<file path="src/rtl/rr_prio_arbiter.sv">
// Registered N-way arbiter: search starts at a loadable pointer, optional
// round-robin rotation, grant held until request drops or MAX_HOLD expires.
module rr_prio_arbiter #(
    parameter int N        = 16,
    parameter int IDXW     = 4,
    parameter int MAX_HOLD = 0
) (
    input  logic            clk,
    input  logic            rst,
    input  logic [N-1:0]    req,
    input  logic            mode,
    input  logic [IDXW-1:0] pri_in,
    input  logic            pri_load,
    output logic            grant_valid,
    output logic [IDXW-1:0] grant_idx,
    output logic [N-1:0]    grant_onehot,
    output logic            zero,
    output logic            timeout
);

    typedef enum logic {IDLE, GRANTED} state_t;

    localparam logic [15:0] HOLD_LAST = 16'((MAX_HOLD == 0) ? 0 : MAX_HOLD - 1);

    state_t          state;
    logic [IDXW-1:0] ptr;
    logic [15:0]     hold_cnt;

    logic [IDXW-1:0] win;
    logic [IDXW-1:0] pri_mod;
    logic [IDXW-1:0] ptr_rot;
    logic            own_req;
    logic            hold_expired;

    // Circular search from ptr; the first set bit in ascending order wins.
    always_comb begin
        logic found;
        win   = '0;
        found = 1'b0;
        for (int k = 0; k < N; k++) begin
            int j;
            j = int'(ptr) + k;
            if (j >= N) j = j - N;
            if (!found && req[j]) begin
                win   = IDXW'(j);
                found = 1'b1;
            end
        end
    end

    // pri_in is always < 2N, so one conditional subtract gives the modulo.
    assign pri_mod      = (int'(pri_in) >= N) ? pri_in - IDXW'(N) : pri_in;
    assign ptr_rot      = (int'(grant_idx) == N - 1) ? '0 : grant_idx + 1'b1;
    assign own_req      = req[grant_idx];
    assign hold_expired = (MAX_HOLD != 0) && (hold_cnt == HOLD_LAST);

    always_ff @(posedge clk or posedge rst) begin
        if (rst) begin
            state        <= IDLE;
            ptr          <= '0;
            hold_cnt     <= '0;
            grant_valid  <= 1'b0;
            grant_idx    <= '0;
            grant_onehot <= '0;
            zero         <= 1'b1;
            timeout      <= 1'b0;
        end else begin
            zero    <= (req == '0);
            timeout <= 1'b0;
            case (state)
                IDLE: begin
                    if (req != '0) begin
                        grant_valid  <= 1'b1;
                        grant_idx    <= win;
                        grant_onehot <= N'(1) << win;
                        hold_cnt     <= '0;
                        state        <= GRANTED;
                    end else begin
                        grant_valid  <= 1'b0;
                        grant_onehot <= '0;
                    end
                end
                GRANTED: begin
                    if (!own_req || hold_expired) begin
                        grant_valid  <= 1'b0;
                        grant_onehot <= '0;
                        timeout      <= own_req;
                        state        <= IDLE;
                        if (mode) ptr <= ptr_rot;
                    end else begin
                        hold_cnt <= hold_cnt + 16'd1;
                    end
                end
                default: state <= IDLE;
            endcase
            // A load overrides any rotation decided above on the same edge.
            if (pri_load) ptr <= pri_mod;
        end
    end

endmodule

</file>
<file path="config.mk">
export PLATFORM = asap7
export DESIGN_NAME = rr_prio_arbiter
export DESIGN_NICKNAME = d
export VERILOG_FILES = /design/src/rtl/rr_prio_arbiter.sv
export SDC_FILE = /design/constraint.sdc
export NUM_CORES = 1
export LEC_CHECK = 0
export ABC_CLOCK_PERIOD_IN_PS = 580
export BUFFER_PORTS_ARGS = -buffer_cell BUFx3_ASAP7_75t_R
export CORE_MARGIN = 2
export CORE_UTILIZATION = 60
export CORNER = BC
export DETAILED_ROUTE_END_ITERATION = 10
export PLACE_DENSITY = 0.83
export SYNTH_ARGS = -nofsm -noshare
export SYNTH_HDL_FRONTEND = slang
export SYNTH_SLANG_ARGS = --single-unit
</file>
<file path="constraint.sdc">
# times in ps, capacitances in fF
create_clock -name clk -period 580 [get_ports clk]
set_input_delay 116 -clock clk [delete_from_list [all_inputs] [get_ports clk]]
set_output_delay 116 -clock clk [all_outputs]
set_load 3 [all_outputs]
</file>
==> summary.md, run 1 <==
| Metric | Value |
|---|---|
| Share of layout cells above drive strength 1 | 0.377 |
| DRT Wirelength | 1.37 mm |
| Crit Path Max Fanout | between 50 and 60 |
| Hold_buf cts | 0 |
| Worst Setup End Kind | flip-flop |
| Port Buffers | 45 |
| GRT Resource Usage Total | 0.0875 |
| Final net count | about 560 |
| Final Core Density | 0.672 |
| Mapped cell area | approximately 56 um^2 |
| RSZ-0062 raised after global routing | false |
| Worst EP arrival | roughly 500 ps |
| Post-cts gate resize count | 0 |
| DPL Wire Length | approximately 1.1 mm |
| Root Buffer | BUFx2 |
| HP Class | reg2reg |
| Layout fillers | 526 |
| Reg clk slew, reported paths | 35 ps |
| Chip height | approximately 14 um |
| Drt pass-1 iters | 4 |
| Via count | between 4000 and 5000 |
| Largest net degree at the start of global routing | 59 |
| Combinational cell fraction of total power | 0.851 |
| Setup bufs post-CTS | 0 |
| Post-synthesis sequential area ratio | 0.184 |
| Peak VDD IR | 4.64 mV |
| FF-to-FF Start | ptr[1]$_DFFE_PP0P_ |
| Final WS setup | ~110 ps |
| Crit path kind | reg2reg |
| Antenna Diode Count | 0 |
| Async set-reset flop share out of synthesis | 1.00 |
| Switching share of power | 0.509 |
| Cts bufs inserted | 3 |
| Initial Util | 0.617 |
| Worst-skew pair later-pin latency | about 40 ps |
| Clk sink count | 27 |
| R2R depth | 12 |
| Min-delay src | grant_onehot[12]$_DFFE_PP0P_ |
| Die area | about 190 um^2 |
| Seq pwr share | 0.121 |
| Iter 0 DRT Violations | 195 |
| Critical Path, Cell by Cell | BUFx6f, NOR3x1, XNOR2x2, OR4x1, AND3x1, OA21x2, AND4x2, AND3x1, OA21x2, AO32x1, OR2x2, AO32x1 |
| Outcome | complete, no violations |
| YS warnings | 1 |
| Hold path cells | 2 |
| Final Hold Vio Count | 0 |
| Site Rows | 35 |
| Top-area cell type share of the netlist area | 0.184 |
| First-pass GRT wire length | ~2.1 mm |
| Area grow syn2layout | 8.87% |
| Multi-input logic area | between 40 and 50 um^2 |
| Core Region | between 90 and 100 um^2 |
| Cell area after placement | between 60 and 70 um^2 |
| DR vias/cell | roughly 8.2 |
| Gr ovfl total | 0 |
| Final period util | 0.819 |
| Clock power frac | 0.028 |
| Largest delay share family, worst path | simple AND/OR/NAND/NOR gates |
| I/O pins | 47 |
| Fin area | about 61 um^2 |
| Tmin final | between 400 and 500 ps |
| Residual DRC | 0 |
| Critical Path RT | 605 ps |
| P_int | about 0.55 mW |
| Register bit total from synthesis | 27 |
| Cell count after synthesis | just under 500 |
| Max stage delay on crit path | just under 90 ps |
| Largest cells by area after synthesis | DFFASRHQNx1, OA211x2, NAND2x1 |
| GPL Wtd Cong | 0.634 |
| Fin. max-slew vios | 0 |
| Top cell type by total area after synthesis | DFFASRHQNx1 |
| CTS H-Tree Depth | 1 |
| Max-cap violations | 0 |
| Crit path depth | 12 |
| Critical path's slowest cell | DFFASRHQNx1 |
| DRT antenna net count | 0 |
| NetSw | about 0.57 mW |
| DR WL/cell | around 2.2 um |
| Unique masters post-synth | 42 |
| Worst clock skew | approximately 4.0 ps |
| Register area | about 10 um^2 |
| Deepest clock path buffer count | 2 |
| Number of global-route vias before repair | approximately 4300 |
| Leakage | between 30 and 40 nW |
| R2R Setup Slk | approximately 110 ps |
| Final setup violation count | 0 |
| CTS tree | done |
| PwrDens | 18300 mW/mm^2 |
| Reg2reg end | grant_onehot[2]$_DFFE_PP0P_ |
| Die W | 13.6 um |
| Avg Inst Size Synth | roughly 0.11 um^2 |
| Startpoint Class | flip-flop |
| Setup_tns | 0 ps |
| Critical path buffer and inverter count | 1 |
| Worst slack, placed | ~130 ps |
| Least-Margin Pin Slew | roughly 170 ps |
| Commonest non-fill, non-tap cell in the layout | INVx1 |
| Post-synth top flop | DFFASRHQNx1 |
| Slew margin rel. | 0.457 |
| Hold endpoint | grant_onehot[12]$_DFFE_PP0P_ |
| Fmax achieved | about 2100 MHz |
| Commonest cells after routing, fill and taps aside | INVx1, OA211x2, BUFx3, NAND2x1, OR3x1 |
-- kinds of logic after synthesis --
family,count (synthesis),share of synthesized area
other,2,0.00157
and+or+nand+nor,183,0.306
AOI/OAI and AO/OA,174,0.364
xor gates and xnor gates,17,0.0489
buffers and inverters,83,0.0963
DFF,27,0.184
-- registers in the layout, indices dropped and copies added (netlist names) --
name / cells
grant_idx: 4
grant_onehot: 16
grant_valid: 1
ptr: 4
state: 1
zero: 1
-- layout make-up --
type                            instances  area share
Inverter                               56      0.0409
Multi-Input combinational cell        374       0.660
Clock buffer                            3     0.00360
Tie cell                               28      0.0202
Tap cell                               70      0.0336
Sequential cell                        27       0.169
Clock inverter                          1     0.00144
Timing Repair Buffer                   49      0.0716
-- cells in the mapped netlist (4+ instances only) --
library cell	count
AND2x2	23
AND3x1	19
AND4x1	12
AO21x1	30
AO221x1	4
AO22x1	4
AO32x1	20
AOI211x1	7
AOI21x1	10
BUFx2	12
BUFx3	4
BUFx6f	8
DFFASRHQNx1	27
INVx1	54
NAND2x1	37
NOR2x1	19
NOR3x1	7
OA211x2	49
OA21x2	30
OAI21x1	6
OR2x2	18
OR3x1	31
OR4x1	12
XNOR2x2	16
-- worst register-to-register path: cells and delay by family (launching register included) --
family	cells	stage delay, ps
AOI/OAI and AO/OA	4	98
DFF	1	87
buffers and inverters	1	41
and+or+nand+nor	6	204
xor gates and xnor gates	1	31
-- routing by layer --
| metal | GRT usage | vias to the layer above | part of all wire | routed length, um |
|---|---|---|---|---|
| M2 | 0.190 | 2675 | 0.34 | 458 |
| M4 | 0.0201 | 39 | 0.11 | 156 |
| M5 | 0.0146 | 0 | 0.020 | 27 |
| M7 | 0 | - | 0 | 0 |
| M6 | 0 | 0 | 0 | 0 |
| M1 | - | 1866 | - | - |
| M3 | 0.194 | 405 | 0.53 | 724 |
-- power by group through the flow --
stage / clock network (mW) / logic, mW / registers (mW)
floorplan: 0 / 0.853 / 0.119
global placement: 0 / 0.928 / 0.136
detailed placement: 0 / 0.937 / 0.137
CTS: 0.0309 / 0.939 / 0.135
global route: 0.0329 / 0.980 / 0.137
finish: 0.0310 / 0.947 / 0.135
-- how the worst max path moves through the flow --
stage                                         to                from  slack, ps
floorplan           grant_onehot[11]$_DFFE_PP0P_             req[13]        189
global placement     grant_onehot[6]$_DFFE_PP0P_  ptr[1]$_DFFE_PP0P_        134
detailed placement  grant_onehot[15]$_DFFE_PP0P_  ptr[1]$_DFFE_PP0P_        129
CTS                  grant_onehot[2]$_DFFE_PP0P_  ptr[1]$_DFFE_PP0P_        122
global route         grant_onehot[2]$_DFFE_PP0P_  ptr[1]$_DFFE_PP0P_        102
finish               grant_onehot[2]$_DFFE_PP0P_  ptr[1]$_DFFE_PP0P_        105
-- through the flow --
stage	hold slack (ps)	total power [mW]	instances
6_report	47.2	1.11	608
5_1_grt	48.1	1.15	608
4_1_cts	47.6	1.10	608
3_5_place_dp	46.9	1.07	604
3_3_place_gp	46.6	1.06	604
2_1_floorplan	55.4	0.972	512
No activity file was read; power rests on OpenSTA's default activity.
==> inputs of run 2 (changes only) <==
Settings changed: ABC_CLOCK_PERIOD_IN_PS 580 to 480.
Clock period 580 ps to 480 ps, I/O delays scaled along.
==> run 2 against run 1 <==
Critical path depth unchanged. Via count rose by 0.68%. Final cell count rose by 0.16%. Design area is 0.14% higher. Clock-buffer cell count unchanged. Global-route usage rose by 0.13 points. Power up 21%. Sequential power grew 21%. Wire length up 1.6%. Clock skew down 0.057 ps. Maximum frequency up 7.4%. Clock power grew 23%. Critical path type unchanged. Largest power group unchanged.
==> summary.md, run 2 (same netlist as run 1, synthesis figures left out) <==
| Metric | Value |
|---|---|
| Outcome | complete, no violations |
| Residual DRC | 0 |
| Deepest clock path buffer count | 2 |
| Clk sink count | 27 |
| Commonest cells after routing, fill and taps aside | INVx1, OA211x2, BUFx3, NAND2x1, OR3x1 |
| Number of flip-flops in the largest register | 16 |
| Worst clock skew | 3.90 ps |
| Peak VDD IR | ~6.1 mV |
| Cts bufs inserted | 3 |
| Iter 0 DRT Violations | 220 |
| CTS H-Tree Depth | 1 |
| Post-Layout Cell Count | 609 |
| Chip height | approximately 14 um |
| Via count | 5019 |
| Final setup violation count | 0 |
| Root Buffer | BUFx2 |
| Min-delay src | grant_onehot[9]$_DFFE_PP0P_ |
| Port Buffers | 45 |
| Largest net degree at the start of global routing | 50 |
| Crit path kind | reg2reg |
| Worst Setup End Kind | flip-flop |
| Critical Path RT | approximately 510 ps |
| Worst EP arrival | 468 ps |
| Startpoint Class | flip-flop |
| Slew margin rel. | 0.447 |
| Reg clk slew, reported paths | 37 ps |
| Dpl cells | about 610 |
| First-pass GRT wire length | approximately 2.2 mm |
| Hold path cells | 2 |
| RSZ-0062 raised after global routing | false |
| Fin. max-slew vios | 0 |
| Least-Margin Pin Slew | around 180 ps |
| FF-to-FF Start | ptr[1]$_DFFE_PP0P_ |
| Fin area | 60.8 um^2 |
| Final Hold Vio Count | 0 |
| Drt pass-1 iters | 3 |
| Worst-skew pair later-pin latency | slightly below 40 ps |
| Top Registers | grant_onehot: 16 flops, grant_idx: 4 flops, ptr: 4 flops |
| GPL Wtd Cong | about 0.64 |
| Top reg by flops | grant_onehot |
| Max-cap violations | 0 |
| Hold_buf cts | 0 |
| R2R depth | 12 |
| Share of layout cells above drive strength 1 | 0.378 |
| Die W | ~14 um |
| Number of global-route vias before repair | around 4400 |
| I/O pins | 47 |
| DR WL/cell | roughly 2.3 um |
| Worst slack, placed | 57.9 ps |
| Post-cts gate resize count | 0 |
| Die area | about 190 um^2 |
| Hold Slack | between 40 and 50 ps |
| Tmin final | between 400 and 500 ps |
| Initial Util | 0.617 |
| Core Region | roughly 90 um^2 |
| DRT Wirelength | roughly 1.4 mm |
| Final net count | ~560 |
| HP Class | reg2reg |
| Area grow syn2layout | 9.03% |
| Gr ovfl total | 0 |
| Hold endpoint | grant_onehot[9]$_DFFE_PP0P_ |
| DRT antenna net count | 0 |
| PwrDens | 22200 mW/mm^2 |
| Setup_tns | 0 ps |
| CTS tree | done |
| Antenna Diode Count | 0 |
| Final period util | 0.922 |
| DR vias/cell | 8.24 |
| Fmax achieved | ~2300 MHz |
| DPL Wire Length | approximately 1.1 mm |
| Site Rows | 35 |
| Cell area after placement | 60.4 um^2 |
| GRT Resource Usage Total | 0.0888 |
| Final WS setup | roughly 38 ps |
| Crit Path Max Fanout | between 40 and 50 |
| R2R Setup Slk | 38 ps |
| Commonest non-fill, non-tap cell in the layout | INVx1 |
| Reg2reg end | grant_onehot[2]$_DFFE_PP0P_ |
| Setup bufs post-CTS | 0 |
| Leakage | roughly 36 nW |
[run 2: worst max-delay path by stage]
stage | start | endpoint | slack (ps) | depth (start not counted)
2_1_floorplan | req[13] | grant_onehot[11]$_DFFE_PP0P_ | 109 | 13
3_3_place_gp | ptr[1]$_DFFE_PP0P_ | grant_onehot[2]$_DFFE_PP0P_ | 66 | 12
3_5_place_dp | ptr[1]$_DFFE_PP0P_ | grant_onehot[2]$_DFFE_PP0P_ | 58 | 12
4_1_cts | ptr[1]$_DFFE_PP0P_ | grant_onehot[2]$_DFFE_PP0P_ | 51 | 12
5_1_grt | ptr[1]$_DFFE_PP0P_ | grant_onehot[2]$_DFFE_PP0P_ | 28 | 12
6_report | ptr[1]$_DFFE_PP0P_ | grant_onehot[2]$_DFFE_PP0P_ | 38 | 12
[run 2: area by class of cell]
class | instances | area [um^2]
multi-input cells | 374 | 40.0
fillers | 544 | 29.6
flip-flops and latches | 27 | 10.2
repair buffers | 50 | 4.43
inverters | 56 | 2.48
well taps | 70 | 2.04
tie cells | 28 | 1.22
clock buffers | 3 | 0.219
clock inverters | 1 | 0.0875
[run 2: through the flow]
step,power [mW],util
4_1_cts,1.34,0.673
3_5_place_dp,1.30,0.669
5_1_grt,1.40,0.673
2_1_floorplan,1.17,-
3_3_place_gp,1.29,0.669
6_report,1.35,0.673
[run 2: where the power goes]
part / switching, mW / internal (mW)
sequential: 0.0375 / 0.126
combinational: 0.624 / 0.525
clock: 0.0280 / 0.0102
total: 0.689 / 0.661
[run 2: layer usage]
metal  track usage  up-vias  wire length [um]
M6               0        0                 0
M2           0.190     2724               461
M1               -     1868                 -
M7               0        -                 0
M5          0.0131        0                23
M4          0.0212       28               160
M3           0.200      399               744
[run 2: worst max-delay path, stage by stage, from the launching register on]
cell	delay (ps)
DFFASRHQNx1	74
BUFx6f	33
NAND2x1	23
OA211x2	26
OA33x2	21
AND3x1	41
OA21x2	31
AND4x2	44
AND3x1	30
OA21x2	18
AO32x1	24
OR2x2	24
AO32x1	21
